The PDK used here is ASAP7 with modified .lib files: the timing, capacitance and power values were changed, while the .lef, .gds and wire RC files are unchanged. All results below are for the modified .lib, and differ from what the original PDK gives.

==> src/rtl/fifo_mem_ctrl_pkg.sv <==
// Shared constants, pointer-flag bundle and flag helper for the FIFO controller.
// Default widths used by fifo_mem_ctrl and its pointer sub-module.
package fifo_mem_ctrl_pkg;

    localparam int ADDR_W = 4;
    localparam int DATA_W = 8;
    localparam int PTR_W  = ADDR_W + 1;
    localparam int DEPTH  = 1 << ADDR_W;

    typedef struct packed {
        logic full;
        logic empty;
    } ptr_flags_t;

    // Pointers carry one wrap bit above the address bits.
    // Full means only that wrap bit differs.
    function automatic ptr_flags_t ptr_flags(
        input logic [31:0] wp,
        input logic [31:0] rp,
        input int          aw
    );
        ptr_flags_t  f;
        logic [31:0] x;
        x       = wp ^ rp;
        f.empty = (x == 32'd0);
        f.full  = (x == (32'd1 << aw));
        return f;
    endfunction

endpackage

==> src/rtl/fifo_ptr.sv <==
// Wrapping pointer counter with increment and synchronous clear.
// Ports: clk, rst_n, clr (sync clear), inc (advance by one), ptr (current value).
module fifo_ptr #(
    parameter int W = 5
) (
    input  logic         clk,
    input  logic         rst_n,
    input  logic         clr,
    input  logic         inc,
    output logic [W-1:0] ptr
);

    logic [W-1:0] ptr_q;
    logic [W-1:0] ptr_d;

    always_comb begin
        ptr_d = ptr_q;
        if (clr) begin
            ptr_d = '0;
        end else if (inc) begin
            ptr_d = ptr_q + W'(1);
        end
    end

    always_ff @(posedge clk or negedge rst_n) begin
        if (!rst_n) begin
            ptr_q <= '0;
        end else begin
            ptr_q <= ptr_d;
        end
    end

    assign ptr = ptr_q;

endmodule

==> src/rtl/fifo_mem_ctrl.sv <==
// FIFO controller sequencing an external 1-cycle simple-dual-port RAM.
// Ports: push/pop side, status (full/empty/almost/count), sticky errors, RAM ctrl.
module fifo_mem_ctrl
    import fifo_mem_ctrl_pkg::*;
#(
    parameter int ADDR_WIDTH = ADDR_W,
    parameter int DATA_WIDTH = DATA_W,
    parameter int AF_TH      = 14,
    parameter int AE_TH      = 2
) (
    input  logic                  clk,
    input  logic                  rst_n,
    input  logic                  flush,
    input  logic                  clr_err,
    input  logic                  push,
    input  logic [DATA_WIDTH-1:0] push_data,
    input  logic                  pop,
    output logic [DATA_WIDTH-1:0] pop_data,
    output logic                  pop_valid,
    output logic                  full,
    output logic                  empty,
    output logic                  almost_full,
    output logic                  almost_empty,
    output logic [ADDR_WIDTH:0]   count,
    output logic                  overflow,
    output logic                  underflow,
    output logic                  mem_wr_en,
    output logic [ADDR_WIDTH-1:0] mem_wr_addr,
    output logic [DATA_WIDTH-1:0] mem_din,
    output logic                  mem_rd_en,
    output logic [ADDR_WIDTH-1:0] mem_rd_addr,
    input  logic [DATA_WIDTH-1:0] mem_dout
);

    localparam int P_W = ADDR_WIDTH + 1;
    localparam logic [P_W-1:0] AF_C = P_W'(AF_TH);
    localparam logic [P_W-1:0] AE_C = P_W'(AE_TH);

    logic [P_W-1:0] wr_ptr;
    logic [P_W-1:0] rd_ptr;
    ptr_flags_t     fl;
    logic           push_acc;
    logic           pop_acc;

    logic [P_W-1:0] count_q, count_d;
    logic           af_q, af_d;
    logic           ae_q, ae_d;
    logic           pv_q, pv_d;
    logic           ovf_q, ovf_d;
    logic           unf_q, unf_d;

    // Flags follow the registered pointers, so they reflect the last edge.
    assign fl    = ptr_flags(32'(wr_ptr), 32'(rd_ptr), ADDR_WIDTH);
    assign full  = fl.full;
    assign empty = fl.empty;

    assign push_acc = push & ~fl.full & ~flush;
    assign pop_acc  = pop & ~fl.empty & ~flush;

    fifo_ptr #(.W(P_W)) u_wr_ptr (
        .clk   (clk),
        .rst_n (rst_n),
        .clr   (flush),
        .inc   (push_acc),
        .ptr   (wr_ptr)
    );

    fifo_ptr #(.W(P_W)) u_rd_ptr (
        .clk   (clk),
        .rst_n (rst_n),
        .clr   (flush),
        .inc   (pop_acc),
        .ptr   (rd_ptr)
    );

    always_comb begin
        count_d = count_q;
        unique case (1'b1)
            flush:                count_d = '0;
            push_acc & ~pop_acc:  count_d = count_q + P_W'(1);
            pop_acc & ~push_acc:  count_d = count_q - P_W'(1);
            default:              count_d = count_q;
        endcase
        af_d = (count_d >= AF_C);
        ae_d = (count_d <= AE_C);
        pv_d = pop_acc;
        // Clear first so a same-cycle error still sets the flag.
        ovf_d = clr_err ? 1'b0 : ovf_q;
        unf_d = clr_err ? 1'b0 : unf_q;
        if (push & fl.full & ~flush) begin
            ovf_d = 1'b1;
        end
        if (pop & fl.empty & ~flush) begin
            unf_d = 1'b1;
        end
    end

    always_ff @(posedge clk or negedge rst_n) begin
        if (!rst_n) begin
            count_q <= '0;
            af_q    <= 1'b0;
            ae_q    <= 1'b1;
            pv_q    <= 1'b0;
            ovf_q   <= 1'b0;
            unf_q   <= 1'b0;
        end else begin
            count_q <= count_d;
            af_q    <= af_d;
            ae_q    <= ae_d;
            pv_q    <= pv_d;
            ovf_q   <= ovf_d;
            unf_q   <= unf_d;
        end
    end

    assign count        = count_q;
    assign almost_full  = af_q;
    assign almost_empty = ae_q;
    assign pop_valid    = pv_q;
    assign overflow     = ovf_q;
    assign underflow    = unf_q;
    assign pop_data     = mem_dout;

    assign mem_wr_en   = push_acc;
    assign mem_wr_addr = wr_ptr[ADDR_WIDTH-1:0];
    assign mem_din     = push_data;
    assign mem_rd_en   = pop_acc;
    assign mem_rd_addr = rd_ptr[ADDR_WIDTH-1:0];

endmodule
==> config.mk <==
export PLATFORM = asap7
export DESIGN_NAME = fifo_mem_ctrl
export DESIGN_NICKNAME = d
export VERILOG_FILES = /design/src/rtl/fifo_mem_ctrl_pkg.sv /design/src/rtl/fifo_ptr.sv /design/src/rtl/fifo_mem_ctrl.sv
export SDC_FILE = /design/constraint.sdc
export NUM_CORES = 1
export LEC_CHECK = 0
export BUFFER_PORTS_ARGS = -buffer_cell BUFx2_ASAP7_75t_R
export CAP_MARGIN = 25
export CORE_MARGIN = 1.2
export CORE_UTILIZATION = 40
export CORNER = TC
export CTS_CLUSTER_DIAMETER = 30
export CTS_CLUSTER_SIZE = 14
export DETAILED_ROUTE_END_ITERATION = 10
export PLACE_DENSITY_LB_ADDON = 0.15
export SLEW_MARGIN = 25
export SYNTH_ARGS = -nofsm -noshare
export SYNTH_HDL_FRONTEND = slang
export SYNTH_SLANG_ARGS = --single-unit
export TC_NLDM_LIB_FILES = /design/modified/asap7sc7p5t_AO_RVT_TT_nldm_211120.lib /design/modified/asap7sc7p5t_INVBUF_RVT_TT_nldm_220122.lib /design/modified/asap7sc7p5t_OA_RVT_TT_nldm_211120.lib /design/modified/asap7sc7p5t_SIMPLE_RVT_TT_nldm_211120.lib /design/modified/asap7sc7p5t_SEQ_RVT_TT_nldm_220123.lib
==> constraint.sdc <==
# times in ps, capacitances in fF
create_clock -name clk -period 700 [get_ports clk]
set_clock_uncertainty 5 [all_clocks]
set_input_delay 105 -clock clk [delete_from_list [all_inputs] [get_ports clk]]
set_output_delay 105 -clock clk [all_outputs]
set_load 2 [all_outputs]
==> asap7_excerpts/config.mk <==
# Some lines of asap7/config.mk
# A value set with ?= is a default, which the design's own settings replace.
export DONT_USE_CELLS          = *x1p*_ASAP7* *xp*_ASAP7*
export DONT_USE_CELLS          += SDF* ICG*
export IO_PLACER_H             ?= M4
export IO_PLACER_V             ?= M5
export PLACE_DENSITY ?= 0.60
export MIN_ROUTING_LAYER       ?= M2
export MIN_CLK_ROUTING_LAYER   ?= M4
export MAX_ROUTING_LAYER       ?= M7
==> asap7_excerpts/tech.lef <==
# Some lines of asap7/lef/asap7_tech_1x_201209.lef
LAYER M2
  TYPE ROUTING ;
  DIRECTION HORIZONTAL ;
  WIDTH 0.018 ;
  PITCH 0.045 0.036 ;
END M2
LAYER M3
  TYPE ROUTING ;
  DIRECTION VERTICAL ;
  PITCH 0.036 ;
  WIDTH 0.018 ;
END M3
LAYER M4
  TYPE ROUTING ;
  DIRECTION HORIZONTAL ;
  PITCH 0.048 ;
  WIDTH 0.024 ;
END M4
LAYER M5
  TYPE ROUTING ;
  DIRECTION VERTICAL ;
  PITCH 0.048 ;
  WIDTH 0.024 ;
END M5
LAYER M6
  TYPE ROUTING ;
  DIRECTION HORIZONTAL ;
  PITCH 0.064 ;
  WIDTH 0.032 ;
END M6
LAYER M7
  TYPE ROUTING ;
  DIRECTION VERTICAL ;
  PITCH 0.064 ;
  WIDTH 0.032 ;
  TYPE ROUTING ;
  DIRECTION VERTICAL ;
END M7
# Some lines of asap7/lef/asap7sc7p5t_28_R_1x_220121a.lef
SITE asap7sc7p5t
  CLASS CORE ;
  SIZE 0.054 BY 0.270 ;
END asap7sc7p5t
==> asap7_excerpts/setRC.tcl <==
# Some lines of asap7/setRC.tcl
# kohm/um and fF/um, for estimates until the routed wires are extracted.
set_layer_rc -layer M2 -resistance 4.62311E-02 -capacitance 1.84542E-01
set_layer_rc -layer M3 -resistance 3.63251E-02 -capacitance 1.53955E-01
set_layer_rc -layer M4 -resistance 2.03083E-02 -capacitance 1.89434E-01
set_layer_rc -layer M5 -resistance 1.93005E-02 -capacitance 1.71593E-01
set_layer_rc -layer M6 -resistance 1.18619E-02 -capacitance 1.76146E-01
set_layer_rc -layer M7 -resistance 1.25311E-02 -capacitance 1.47030E-01
set_wire_rc -signal -resistance 3.23151E-02 -capacitance 1.73323E-01
set_wire_rc -clock -resistance 5.13971E-02 -capacitance 1.44549E-01
==> asap7_excerpts/modified/cells.lib <==
/* modified .lib (not the original values) */
/* Excerpt of the modified library that the flow read. Cells: for some kinds of gate, the type with
   the most total area after synthesis. It also covers part of the worst setup path after layout.
   Delay tables are given for some arcs of that path, cut to the rows and columns near its slews and
   loads. Where several tables fit an arc's edges, the slowest sets its delay; tables that set no
   delay on this path are left out. Further tables are examples, with their first few index points
   only. Units and nominal conditions, the same in each file, are given once. Everything else is
   left out. */
/* /design/modified/asap7sc7p5t_AO_RVT_TT_nldm_211120.lib (modified) */
library (asap7sc7p5t_AO_RVT_TT_nldm_211120) {
  delay_model : table_lookup;
  capacitive_load_unit (1,ff);
  leakage_power_unit : "1pW";
  time_unit : "1ps";
  voltage_unit : "1V";
  input_threshold_pct_fall : 50;
  input_threshold_pct_rise : 50;
  nom_voltage : 0.7;
  output_threshold_pct_fall : 50;
  output_threshold_pct_rise : 50;
  slew_lower_threshold_pct_fall : 10;
  slew_lower_threshold_pct_rise : 10;
  slew_upper_threshold_pct_fall : 90;
  slew_upper_threshold_pct_rise : 90;
  lu_table_template (delay_template_7x7_x1) {
    variable_1 : input_net_transition;
    variable_2 : total_output_net_capacitance;
  }
  cell (AO21x1_ASAP7_75t_R) {
    area : 0.08748;
    leakage_power () {
      value : 162.586;
    }
    pin (Y) {
      direction : output;
      function : "(A1 * A2) + (B)";
      timing () {
        related_pin : "A1";
        timing_sense : positive_unate;
        timing_type : combinational;
        cell_rise (delay_template_7x7_x1) {
          index_1 ("5, 10");
          index_2 ("0.72, 1.44, 2.88");
          values ( \
            "9.25568, 11.0723, 14.3734", \
            "9.87068, 11.6865, 14.9845" \
          );
        }
      }
    }
    pin (A1) {
      direction : input;
      capacitance : 0.733953;
    }
    pin (A2) {
      direction : input;
      capacitance : 0.752426;
    }
    pin (B) {
      direction : input;
      capacitance : 0.753373;
    }
  }
}
/* /design/modified/asap7sc7p5t_INVBUF_RVT_TT_nldm_220122.lib (modified) */
library (asap7sc7p5t_INVBUF_RVT_TT_nldm_211120) {
  lu_table_template (delay_template_7x7_x1) {
    variable_1 : input_net_transition;
    variable_2 : total_output_net_capacitance;
  }
  power_lut_template (power_template_7x7_x1) {
    variable_1 : input_transition_time;
    variable_2 : total_output_net_capacitance;
  }
  cell (BUFx2_ASAP7_75t_R) {
    area : 0.0729;
    leakage_power () {
      value : 188.268;
    }
    pin (Y) {
      direction : output;
      function : "A";
      timing () {
        related_pin : "A";
        timing_sense : positive_unate;
        timing_type : combinational;
        cell_fall (delay_template_7x7_x1) {
          index_1 ("5, 10, 20");
          index_2 ("1.44, 2.88");
          values ( \
            "13.113, 15.2776", \
            "14.3096, 16.4895", \
            "16.9224, 19.0416" \
          );
        }
      }
      internal_power () {
        related_pin : "A";
        rise_power (power_template_7x7_x1) {
          index_1 ("5, 10, 20");
          index_2 ("1.44, 2.88, 5.76");
          values ( \
            "0.172055, 0.180283, 0.187713", \
            "0.168447, 0.175991, 0.184405", \
            "0.160935, 0.165752, 0.171154" \
          );
        }
      }
    }
    pin (A) {
      direction : input;
      capacitance : 0.496879;
    }
  }
  cell (INVx1_ASAP7_75t_R) {
    area : 0.04374;
    leakage_power () {
      value : 67.5296;
    }
    pin (Y) {
      direction : output;
      function : "!A";
      timing () {
        related_pin : "A";
        timing_sense : negative_unate;
        timing_type : combinational;
        cell_fall (delay_template_7x7_x1) {
          index_1 ("20, 40");
          index_2 ("1.44, 2.88, 5.76");
          values ( \
            "11.9031, 16.3775, 24.6503", \
            "15.8621, 21.879, 31.1936" \
          );
        }
      }
      internal_power () {
        related_pin : "A";
        rise_power (power_template_7x7_x1) {
          index_1 ("5, 10");
          index_2 ("0.72, 1.44, 2.88");
          values ( \
            "0.126439, 0.129747, 0.131982", \
            "0.120886, 0.124008, 0.124963" \
          );
        }
      }
    }
    pin (A) {
      direction : input;
      capacitance : 0.644725;
    }
  }
}
/* /design/modified/asap7sc7p5t_OA_RVT_TT_nldm_211120.lib (modified) */
library (asap7sc7p5t_OA_RVT_TT_nldm_211120) {
  lu_table_template (delay_template_7x7_x1) {
    variable_1 : input_net_transition;
    variable_2 : total_output_net_capacitance;
  }
  cell (OA21x2_ASAP7_75t_R) {
    area : 0.10206;
    leakage_power () {
      value : 245.394;
    }
    pin (Y) {
      direction : output;
      function : "(A1 * B) + (A2 * B)";
      timing () {
        related_pin : "A1";
        timing_sense : positive_unate;
        timing_type : combinational;
        cell_rise (delay_template_7x7_x1) {
          index_1 ("5, 10");
          index_2 ("1.44, 2.88");
          values ( \
            "13.883, 16.3104", \
            "14.8841, 17.3098" \
          );
        }
      }
    }
    pin (A1) {
      direction : input;
      capacitance : 0.554684;
    }
    pin (A2) {
      direction : input;
      capacitance : 0.584891;
    }
    pin (B) {
      direction : input;
      capacitance : 0.572654;
    }
  }
}
/* /design/modified/asap7sc7p5t_SIMPLE_RVT_TT_nldm_211120.lib (modified) */
library (asap7sc7p5t_SIMPLE_RVT_TT_nldm_211120) {
  lu_table_template (delay_template_7x7_x1) {
    variable_1 : input_net_transition;
    variable_2 : total_output_net_capacitance;
  }
  cell (AND3x1_ASAP7_75t_R) {
    area : 0.08748;
    leakage_power () {
      value : 92.6992;
    }
    pin (Y) {
      direction : output;
      function : "(A * B * C)";
      timing () {
        related_pin : "A";
        timing_sense : positive_unate;
        timing_type : combinational;
        cell_rise (delay_template_7x7_x1) {
          index_1 ("5, 10");
          index_2 ("0.72, 1.44");
          values ( \
            "20.37, 23.8876", \
            "21.5751, 25.1367" \
          );
        }
      }
    }
    pin (A) {
      direction : input;
      capacitance : 0.766682;
    }
    pin (B) {
      direction : input;
      capacitance : 0.71892;
    }
    pin (C) {
      direction : input;
      capacitance : 0.717977;
    }
  }
  cell (FAx1_ASAP7_75t_R) {
    area : 0.20412;
    leakage_power () {
      value : 146.41;
    }
    pin (CON) {
      direction : output;
      function : "(!A * !B) + (!A * !CI) + (!B * !CI)";
      timing () {
        related_pin : "A";
        timing_sense : negative_unate;
        timing_type : combinational;
        cell_rise (delay_template_7x7_x1) {
          index_1 ("5, 10, 20");
          index_2 ("0.72, 1.44, 2.88");
          values ( \
            "14.7663, 19.0979, 27.7138", \
            "15.9963, 20.3692, 28.9745", \
            "18.1971, 22.5646, 31.2042" \
          );
        }
      }
    }
    pin (SN) {
      direction : output;
      function : "(A * B * !CI) + (A * !B * CI) + (!A * B * CI) + (!A * !B * !CI)";
    }
    pin (A) {
      direction : input;
      capacitance : 2.55774;
    }
    pin (B) {
      direction : input;
      capacitance : 2.79539;
    }
    pin (CI) {
      direction : input;
      capacitance : 2.09224;
    }
  }
  cell (NAND2x1_ASAP7_75t_R) {
    area : 0.08748;
    leakage_power () {
      value : 68.4266;
    }
    pin (Y) {
      direction : output;
      function : "(!A) + (!B)";
      timing () {
        related_pin : "A";
        timing_sense : negative_unate;
        timing_type : combinational;
        cell_rise (delay_template_7x7_x1) {
          index_1 ("5, 10, 20");
          index_2 ("0.72, 1.44");
          values ( \
            "9.44316, 12.1406", \
            "11.0042, 13.7901", \
            "14.3331, 17.0666" \
          );
        }
      }
    }
    pin (A) {
      direction : input;
      capacitance : 0.990183;
    }
    pin (B) {
      direction : input;
      capacitance : 0.990331;
    }
  }
  cell (NOR2x1_ASAP7_75t_R) {
    area : 0.08748;
    leakage_power () {
      value : 77.9597;
    }
    pin (Y) {
      direction : output;
      function : "(!A * !B)";
      timing () {
        related_pin : "A";
        timing_sense : negative_unate;
        timing_type : combinational;
        cell_rise (delay_template_7x7_x1) {
          index_1 ("5, 10, 20");
          index_2 ("0.72, 1.44");
          values ( \
            "4.65307, 6.05968", \
            "5.40691, 6.82462", \
            "6.60378, 8.18133" \
          );
        }
      }
    }
    pin (A) {
      direction : input;
      capacitance : 1.04141;
    }
    pin (B) {
      direction : input;
      capacitance : 1.05787;
    }
  }
  cell (OR3x1_ASAP7_75t_R) {
    area : 0.08748;
    leakage_power () {
      value : 69.1505;
    }
    pin (Y) {
      direction : output;
      function : "(A) + (B) + (C)";
      timing () {
        related_pin : "C";
        timing_sense : positive_unate;
        timing_type : combinational;
        cell_rise (delay_template_7x7_x1) {
          index_1 ("20, 40");
          index_2 ("2.88, 5.76");
          values ( \
            "19.1267, 26.9439", \
            "22.2384, 30.0725" \
          );
        }
      }
    }
    pin (A) {
      direction : input;
      capacitance : 0.579679;
    }
    pin (B) {
      direction : input;
      capacitance : 0.542001;
    }
    pin (C) {
      direction : input;
      capacitance : 0.542281;
    }
  }
  cell (OR5x1_ASAP7_75t_R) {
    area : 0.11664;
    pin (Y) {
      direction : output;
      function : "(A) + (B) + (C) + (D) + (E)";
      timing () {
        related_pin : "D";
        timing_sense : positive_unate;
        timing_type : combinational;
        cell_fall (delay_template_7x7_x1) {
          index_1 ("5, 10");
          index_2 ("2.88, 5.76");
          values ( \
            "38.4169, 46.4813", \
            "39.184, 47.2596" \
          );
        }
      }
    }
    pin (A) {
      direction : input;
      capacitance : 0.506328;
    }
    pin (B) {
      direction : input;
      capacitance : 0.460274;
    }
    pin (C) {
      direction : input;
      capacitance : 0.458646;
    }
    pin (D) {
      direction : input;
      capacitance : 0.459263;
    }
    pin (E) {
      direction : input;
      capacitance : 0.495825;
    }
  }
  cell (TIEHIx1_ASAP7_75t_R) {
    area : 0.04374;
    leakage_power () {
      value : 0.73654;
    }
    pin (H) {
      direction : output;
      function : "1";
    }
  }
  cell (XNOR2x2_ASAP7_75t_R) {
    area : 0.16038;
    leakage_power () {
      value : 267.287;
    }
    pin (Y) {
      direction : output;
      function : "(A * B) + (!A * !B)";
    }
    pin (A) {
      direction : input;
      capacitance : 1.0991;
    }
    pin (B) {
      direction : input;
      capacitance : 1.06259;
    }
  }
  cell (XOR2x2_ASAP7_75t_R) {
    area : 0.16038;
    pin (Y) {
      direction : output;
      function : "(A * !B) + (!A * B)";
      timing () {
        related_pin : "A";
        timing_sense : positive_unate;
        timing_type : combinational;
        when : "!B";
        cell_fall (delay_template_7x7_x1) {
          index_1 ("40, 80");
          index_2 ("1.44, 2.88");
          values ( \
            "19.7633, 21.6791", \
            "25.0619, 27.0708" \
          );
        }
      }
    }
    pin (A) {
      direction : input;
      capacitance : 1.04055;
    }
    pin (B) {
      direction : input;
      capacitance : 1.0984;
    }
  }
}
/* /design/modified/asap7sc7p5t_SEQ_RVT_TT_nldm_220123.lib (modified) */
library (asap7sc7p5t_SEQ_RVT_TT_nldm_220123) {
  lu_table_template (delay_template_7x7) {
    variable_1 : input_net_transition;
    variable_2 : total_output_net_capacitance;
  }
  power_lut_template (passive_power_template_7x1) {
    variable_1 : input_transition_time;
  }
  cell (DFFASRHQNx1_ASAP7_75t_R) {
    area : 0.37908;
    leakage_power () {
      value : 297.212;
    }
    pin (QN) {
      direction : output;
      function : "IQN";
      timing () {
        related_pin : "CLK";
        timing_sense : non_unate;
        timing_type : rising_edge;
        cell_fall (delay_template_7x7) {
          index_1 ("20, 40, 80");
          index_2 ("5.76, 11.52");
          values ( \
            "62.5885, 78.3721", \
            "66.7289, 82.5236", \
            "72.7327, 88.53" \
          );
        }
      }
    }
    pin (CLK) {
      direction : input;
      capacitance : 0.555479;
      internal_power () {
        when : "(!D * !RESETN * !SETN * !QN)";
        rise_power (passive_power_template_7x1) {
          index_1 ("5, 10");
          values ( \
            "0.355129, 0.351264" \
          );
        }
      }
    }
    pin (D) {
      direction : input;
      capacitance : 0.674015;
    }
    pin (RESETN) {
      direction : input;
      capacitance : 0.887748;
    }
    pin (SETN) {
      direction : input;
      capacitance : 1.29534;
    }
    ff (IQN,IQNN) {
      clear : "!SETN";
      clocked_on : "CLK";
      next_state : "!D";
      preset : "!RESETN";
    }
  }
}
Results with the modified .lib:
### After elaboration in Yosys (flattened, before gate mapping)

Index checks and enable logic that the tools add are counted.

| cells by class | value |
|---|---|
| order comparisons | 2 |
| reduce and logical (&&, ||, !) cells | 5 |
| muxes and demuxes | 8 |
| equal/unequal tests | 1 |
| bitwise operators | 16 |
| add/subtract/negate cells | 4 |

Operators by type and width:

| cell | count |
|---|---|
| 32-bit logical NOT | 1 |
| 5-bit two-way mux | 4 |
| 5-bit by 1-bit adder with 5-bit output, second input constant | 3 |
| 5-bit case mux with 3 select lines | 1 |
| 1-bit bitwise AND | 10 |
| 2-bit nonzero test | 4 |
| 5-bit equality test, second input constant | 1 |
| 5-bit by 4-bit >= comparator with 1-bit output, second input constant | 1 |
| 5-bit by 2-bit less-or-equal comparator with 1-bit output, second input constant | 1 |
| 1-bit NOT | 5 |
| 5-bit by 1-bit subtractor with 5-bit output, second input constant | 1 |
| 5-bit XOR | 1 |
| 1-bit two-way mux | 3 |

| storage, ports and cells | value |
|---|---|
| flip-flop bits (word level) | 20 |
| logic and storage cells | 44 |
| input bits | 22 |

### Longest topological paths before layout

| depth | value |
|---|---|
| depth after elaboration | 9 |
| gate-level depth with buffers | 14 |
| mapped depth without buffers | 12 |

### Cells and area by module

From an unflattened synthesis, not the netlist that was laid out.

| unflattened totals | value |
|---|---|
| cells, all modules | 166 |
| area total of the unflattened synthesis | 21.462 um2 |

By module, submodules not included:

| module | area each (um2) | times used | sequential area each (um2) | cells each |
|---|---|---|---|---|
| fifo_mem_ctrl | 12.947 | 1 | 3.791 | 104 |
| fifo_ptr | 4.257 | 2 | 1.895 | 31 |

### Least setup slack after synthesis

Ideal clock, no wire load.

| timing path | value |
|---|---|
| path kind | input to register |
| start | input port flush |
| end | register ae_q, in the netlist almost_empty |
| required time | 680.8 ps |
| path slack | 362.0 ps |
| data arrival time | 318.8 ps |
| cell stages on the path | 13 |
| library setup time | 14.2 ps |
| buffers on the path | 1 |
| path through | BUFx2 > INVx2 > NAND2x1 > AO211x2 > INVx5 > FAx1 > INVx1 > AND3x1 > NOR2x1 > OA21x2 > AO32x2 > OR2x2 > AOI211x1 |

| on the way | value |
|---|---|
| cells in the longest elaborated chain, start to end | 6 |
| elaborated cells on any way between the ends | 9 |

Ends and longest elaborated chain:

| what | RTL line | text |
|---|---|---|
| start, declared | fifo_mem_ctrl.sv:13 | `input logic flush,` |
| 1-bit NOT | fifo_mem_ctrl.sv:57, fifo_mem_ctrl.sv:58 |  |
| 1-bit bitwise AND (on tied branches) | fifo_mem_ctrl.sv:57, fifo_mem_ctrl.sv:58 |  |
| 1-bit NOT (on tied branches) | fifo_mem_ctrl.sv:81, fifo_mem_ctrl.sv:80 |  |
| 1-bit bitwise AND (on tied branches) | fifo_mem_ctrl.sv:81, fifo_mem_ctrl.sv:80 |  |
| 5-bit case mux with 3 select lines * | fifo_mem_ctrl.sv:78 | `unique case (1'b1)` |
| net count_d[2] | fifo_mem_ctrl.sv:45 | `logic [P_W-1:0] count_q, count_d;` |
| 5-bit by 2-bit less-or-equal comparator with 1-bit output * | fifo_mem_ctrl.sv:85 | `ae_d = (count_d <= AE_C);` |
| net ae_d | fifo_mem_ctrl.sv:47 | `logic ae_q, ae_d;` |
| end signal, assigned | fifo_mem_ctrl.sv:102 | `ae_q <= 1'b1;` |
| end signal, assigned | fifo_mem_ctrl.sv:109 | `ae_q <= ae_d;` |
| end, declared | fifo_mem_ctrl.sv:47 |  |

The timed path passes the listed nets; every way through them passes the cells marked *.
A chain may end at the register's enable or synchronous reset.

### Final worst setup path

| timing path | value |
|---|---|
| start | register u_wr_ptr.ptr_q[1], in the netlist u_wr_ptr.ptr[1] |
| end | output port mem_wr_en |

| on the way | value |
|---|---|
| cells in the longest elaborated chain, start to end | 5 |

Ends and longest elaborated chain:

| what | RTL line | text |
|---|---|---|
| start, declared | fifo_ptr.sv:13 | `logic [W-1:0] ptr_q;` |
| start signal, assigned | fifo_ptr.sv:29 | `ptr_q <= ptr_d;` |
| 5-bit XOR | fifo_mem_ctrl_pkg.sv:24 | `x = wp ^ rp;` |
| 5-bit equality test | fifo_mem_ctrl_pkg.sv:26 | `f.full = (x == (32'd1 << aw));` |
| 1-bit NOT | fifo_mem_ctrl.sv:57 | `assign push_acc = push & ~fl.full & ~flush;` |
| 1-bit bitwise AND (2 in series) | fifo_mem_ctrl.sv:57 |  |
| end, declared | fifo_mem_ctrl.sv:27 | `output logic mem_wr_en,` |

Every way passes these cells.

### Use of the excerpt's cells after synthesis

Cells by type:

| library cell | count | area of all instances (um2) |
|---|---|---|
| DFFASRHQNx1 | 20 | 7.582 |
| BUFx2 | 27 | 1.968 |
| INVx1 | 28 | 1.225 |
| AND3x1 | 13 | 1.137 |
| XNOR2x2 | 7 | 1.123 |
| XOR2x2 | 7 | 1.123 |
| AO21x1 | 8 | 0.700 |
| OR3x1 | 6 | 0.525 |
| OA21x2 | 5 | 0.510 |
| NAND2x1 | 5 | 0.437 |
| NOR2x1 | 4 | 0.350 |
| OR5x1 | 3 | 0.350 |
| FAx1 | 1 | 0.204 |
| TIEHIx1 | 1 | 0.044 |
| types not in the excerpt (20) | 44 | 5.220 |
| total | 179 | 22.497 |

### Cell delays on the worst setup path of the routed design

Loads are pin plus wire capacitance. Wire resistance can move a delay away from a plain table lookup.

| launch | value |
|---|---|
| path kind | register to output |
| launch clock arrival | 34.7 ps |

Arc by arc:

| library cell | pins | edges | input wire delay (ps) | input slew (ps) | load (fF) | cell delay (ps) | output arrival (ps) |
|---|---|---|---|---|---|---|---|
| DFFASRHQNx1 | CLK to QN | rise to fall | 0.0 | 30.2 | 6.95 | 67.1 | 101.8 |
| XOR2x2 | A to Y | fall to fall | 1.8 | 49.7 | 1.22 | 20.7 | 124.3 |
| OR5x1 | D to Y | fall to fall | 0.1 | 6.3 | 3.31 | 39.5 | 163.9 |
| INVx1 | A to Y | fall to rise | 0.4 | 24.5 | 2.80 | 19.8 | 184.2 |
| OR3x1 | C to Y | rise to rise | 0.1 | 26.8 | 3.90 | 22.5 | 206.8 |
| INVx1 | A to Y | rise to fall | 0.8 | 26.9 | 2.27 | 16.1 | 223.6 |
| BUFx2 | A to Y | fall to fall | 0.1 | 19.3 | 2.32 | 17.9 | 241.6 |

| end of the path | value |
|---|---|
| data arrival time | 242.0 ps |
| required time | 590.0 ps |
| path slack | 348.0 ps |

Results with the modified .lib:
==> results.txt <==
Outcome: completed
Power Density: 4827 nW/um^2
Yosys top cell area share: 33.70%
Area occupied by multi-input gates: 10.73 sq um
Peak supply drop: 1.068 mV
Antenna-violating nets left: 0
Tcrit/Tclk final: 50.28%
Fin. Hold Viols: 0
Placed Instances: 245
Yosys reg bits: 20
Setup CP Type: reg -> out
Tot GR Track Use: 5.326%
Post-Route WL: 426 um
Slew margin rel.: 76.08%
Share of post-route cells with drive strength above 1: 34.87%
IO Count: 60
Fin nets: 219
Tmin final: 351.9 ps
Synth top area cells: DFFASRHQNx1 34%, BUFx2 8.7%, INVx1 5.4%, AND3x1 5.1%, XNOR2x2 5.0%
Leading area contributor after synthesis: DFFASRHQNx1
GP Congestion: 0.6035
M2 WL: 166 um
Core ar.: 54.33 sq um
Post-CTS resize count: 0
Fillers: 313
Crit path max fanout: 7
Worst endpoint required time: 590 ps
Max cap viols: 0
Static Leak: 21.70 nW
CTS HTree Levels: 1
Post-DP HPWL: 336.8 um
Fin Setup TNS: 0 ps
RSZ-0062 raised after global routing: no
Register area share after synthesis: 33.70%
Async S/R FF share, synth: 100.0%
Clock slew at reported path FFs: 30 ps
Port Buffers: 27
Vias post-DR: 1477
DRC: 0
Final Non-Filler Cells: 249
Post-CTS Setup Inserts: 0
Wire length on M3: 202 um
Vias in the first global route: 1383
Crit-path cells: XOR2x2 -> OR5x1 -> INVx1 -> OR3x1 -> INVx1 -> BUFx2
M4 Wirelength: 31 um
Post-Syn Area: 22.50 sq um
CP top delay family: flip-flops
CTS tree: done
Die width: 9.899 um
CTS root buffer: BUFx2
Flop2flop setup slack: 369 ps
Pins Over Slew Limit: 0
DR vias/cell: 5.932
DR iter-0 viols: 5
Layout area overhead: 10.11%
First-pass GRT wire length: 673 um
Die area: 97.99 sq um
Register area: 7.582 sq um
Die Ht: 9.899 um
Cell variety after synth: 34
Max Root-Sink Buffers: 2
Hold buffers post-CTS: 0
Syn avg cell area: 0.1257 sq um
Yosys warnings: 1
Antenna diodes: 0
Initial cell density of the core: 41.41%
Cell count after synthesis: 179
Fmax: 2.841 GHz
Crit start category: register
Number of clock sinks: 20
Main flop type after synthesis: DFFASRHQNx1
Routed len/inst: 1.711 um
Worst path most repeated cell: INVx1
CTS buffer count: 3
Largest net degree at the start of global routing: 21
Critical Path End Type: output port
Final setup fails: 0
Clk Latency, worst-skew pair: 35 ps
Arr. time, crit path: 242 ps
Grt total ovfl: 0
Drt pass-1 iters: 2
# rows: 27
Worst Path Buf+Inv: 3
Min-Delay Path Class: reg -> reg
Crit-path slowest cell: DFFASRHQNx1
Measured slew at the worst slew-check pin: 76.55 ps
Slowest stage delay, CP: 67 ps
## placed cells by master (no fill, tap or decap)
cell type / netlist / layout
BUFx2: 27 / 30
INVx1: 28 / 28
DFFASRHQNx1: 20 / 20
TIEHIx1: 1 / 20
AND3x1: 13 / 13
AO21x1: 8 / 8
AND2x2: 8 / 8
XNOR2x2: 7 / 7
XOR2x2: 7 / 7
OR3x1: 6 / 6
NAND2x1: 5 / 5
OR4x1: 5 / 5
OA21x2: 5 / 5
NOR2x1: 4 / 4
XNOR2x1: 3 / 3
OR5x1: 3 / 3
AO32x1: 3 / 3
AND4x1: 2 / 2
AOI21x1: 2 / 2
OA211x2: 2 / 2
OR2x2: 2 / 2
AND5x2: 1 / 1
INVx2: 1 / 1
OR2x4: 1 / 1
AO211x2: 1 / 1
INVx5: 1 / 1
AOI22x1: 1 / 1
AO22x1: 1 / 1
OAI21x1: 1 / 1
AO32x2: 1 / 1
AOI211x1: 1 / 1
FAx1: 1 / 1
BUFx24: 0 / 1
## through the flow
step	utilization [%]	instance area (sq um)	power, W	hold WS, ps	worst slack [ps]
after floorplan	-	23.33	0.00008643	47.32	362.0
after global placement	44.39	24.12	0.00008972	41.79	331.6
after detailed placement	44.39	24.12	0.00008996	41.83	324.7
after CTS	45.60	24.77	0.0001205	40.18	349.1
after global routing	45.60	24.77	0.0001239	41.65	338.1
final	45.60	24.77	0.0001196	39.73	348.1
## final timing paths
check / from / endpoint / depth (start not counted)
max reg2reg: u_wr_ptr.ptr[1]$_DFFE_PN0P_ / almost_empty$_DFF_PN1_ / 12
max in group asynchronous: rst_n / almost_empty$_DFF_PN1_ / 1
min reg2reg: underflow$_DFFE_PN0P_ / underflow$_DFFE_PN0P_ / 2
min in group asynchronous: rst_n / count[0]$_DFF_PN0_ / 1
max: u_wr_ptr.ptr[1]$_DFFE_PN0P_ / mem_wr_en / 6
min: underflow$_DFFE_PN0P_ / underflow$_DFFE_PN0P_ / 2
## where the power goes
| part | internal, W | switching (W) | leakage [nW] |
|---|---|---|---|
| registers | 0.0000366 | 0.00000441 | 3.07 |
| clock network | 0.0000184 | 0.0000125 | 1.27 |
| logic | 0.0000231 | 0.0000245 | 17.4 |
## state kept, by name (all words and copies together), names as in the netlist
signal and flops:
count 5, pop_valid 1, underflow 1, almost_empty 1, u_wr_ptr.ptr 5, almost_full 1
overflow 1, u_rd_ptr.ptr 5
## layout make-up
type / instances / share of cell area, %
tap: 54 / 6.357
timing repair buffer: 27 / 7.946
tie: 20 / 3.531
multi-input combinational: 94 / 43.32
sequential: 20 / 30.61
inverter: 30 / 5.592
clock buffer: 4 / 2.649
## logic make-up (layout without fill, tap and decap cells)
family                     count (synthesis)  after routing  share of synthesized area (%)
buffers and inverters                     64             61                          18.41
and+or+nand+nor                           50             50                          21.32
AOI/OAI and AO/OA                         26             26                          13.16
DFF                                       20             20                          33.70
xor gates and xnor gates                  17             17                          12.31
adders and majority gates                  1              1                         0.9073
other                                      1             20                         0.1944
## cell usage after synthesis (2+ instances only)
cell         count
AND2x2           8
AND3x1          13
AND4x1           2
AO21x1           8
AO32x1           3
AOI21x1          2
BUFx2           27
BUFx3            4
BUFx6f           3
DFFASRHQNx1     20
INVx1           28
NAND2x1          5
NOR2x1           4
OA211x2          2
OA21x2           5
OR2x2            2
OR3x1            6
OR4x1            5
OR5x1            3
XNOR2x1          3
XNOR2x2          7
XOR2x2           7
## worst register-to-register path: stages (launching register included)
cell and delay, ps:
DFFASRHQNx1 67, XOR2x2 23, OR4x1 44, AO211x2 23, INVx5 10, FAx1 28
INVx1 25, AND3x1 29, NOR2x1 5, OA21x2 15, AO32x2 20, OR2x2 16
AOI211x1 7
## per-layer routing
metal  track usage (%)  part of all wire, %  vias up
M1                   -                    -      562
M2               11.50                   39      802
M3               10.52                   47       59
M4               1.686                  7.3       44
M5               2.093                  5.6       10
M6              0.3281                 0.47        0
M7                   0                    0        -
(Power assumes the default switching activity.)
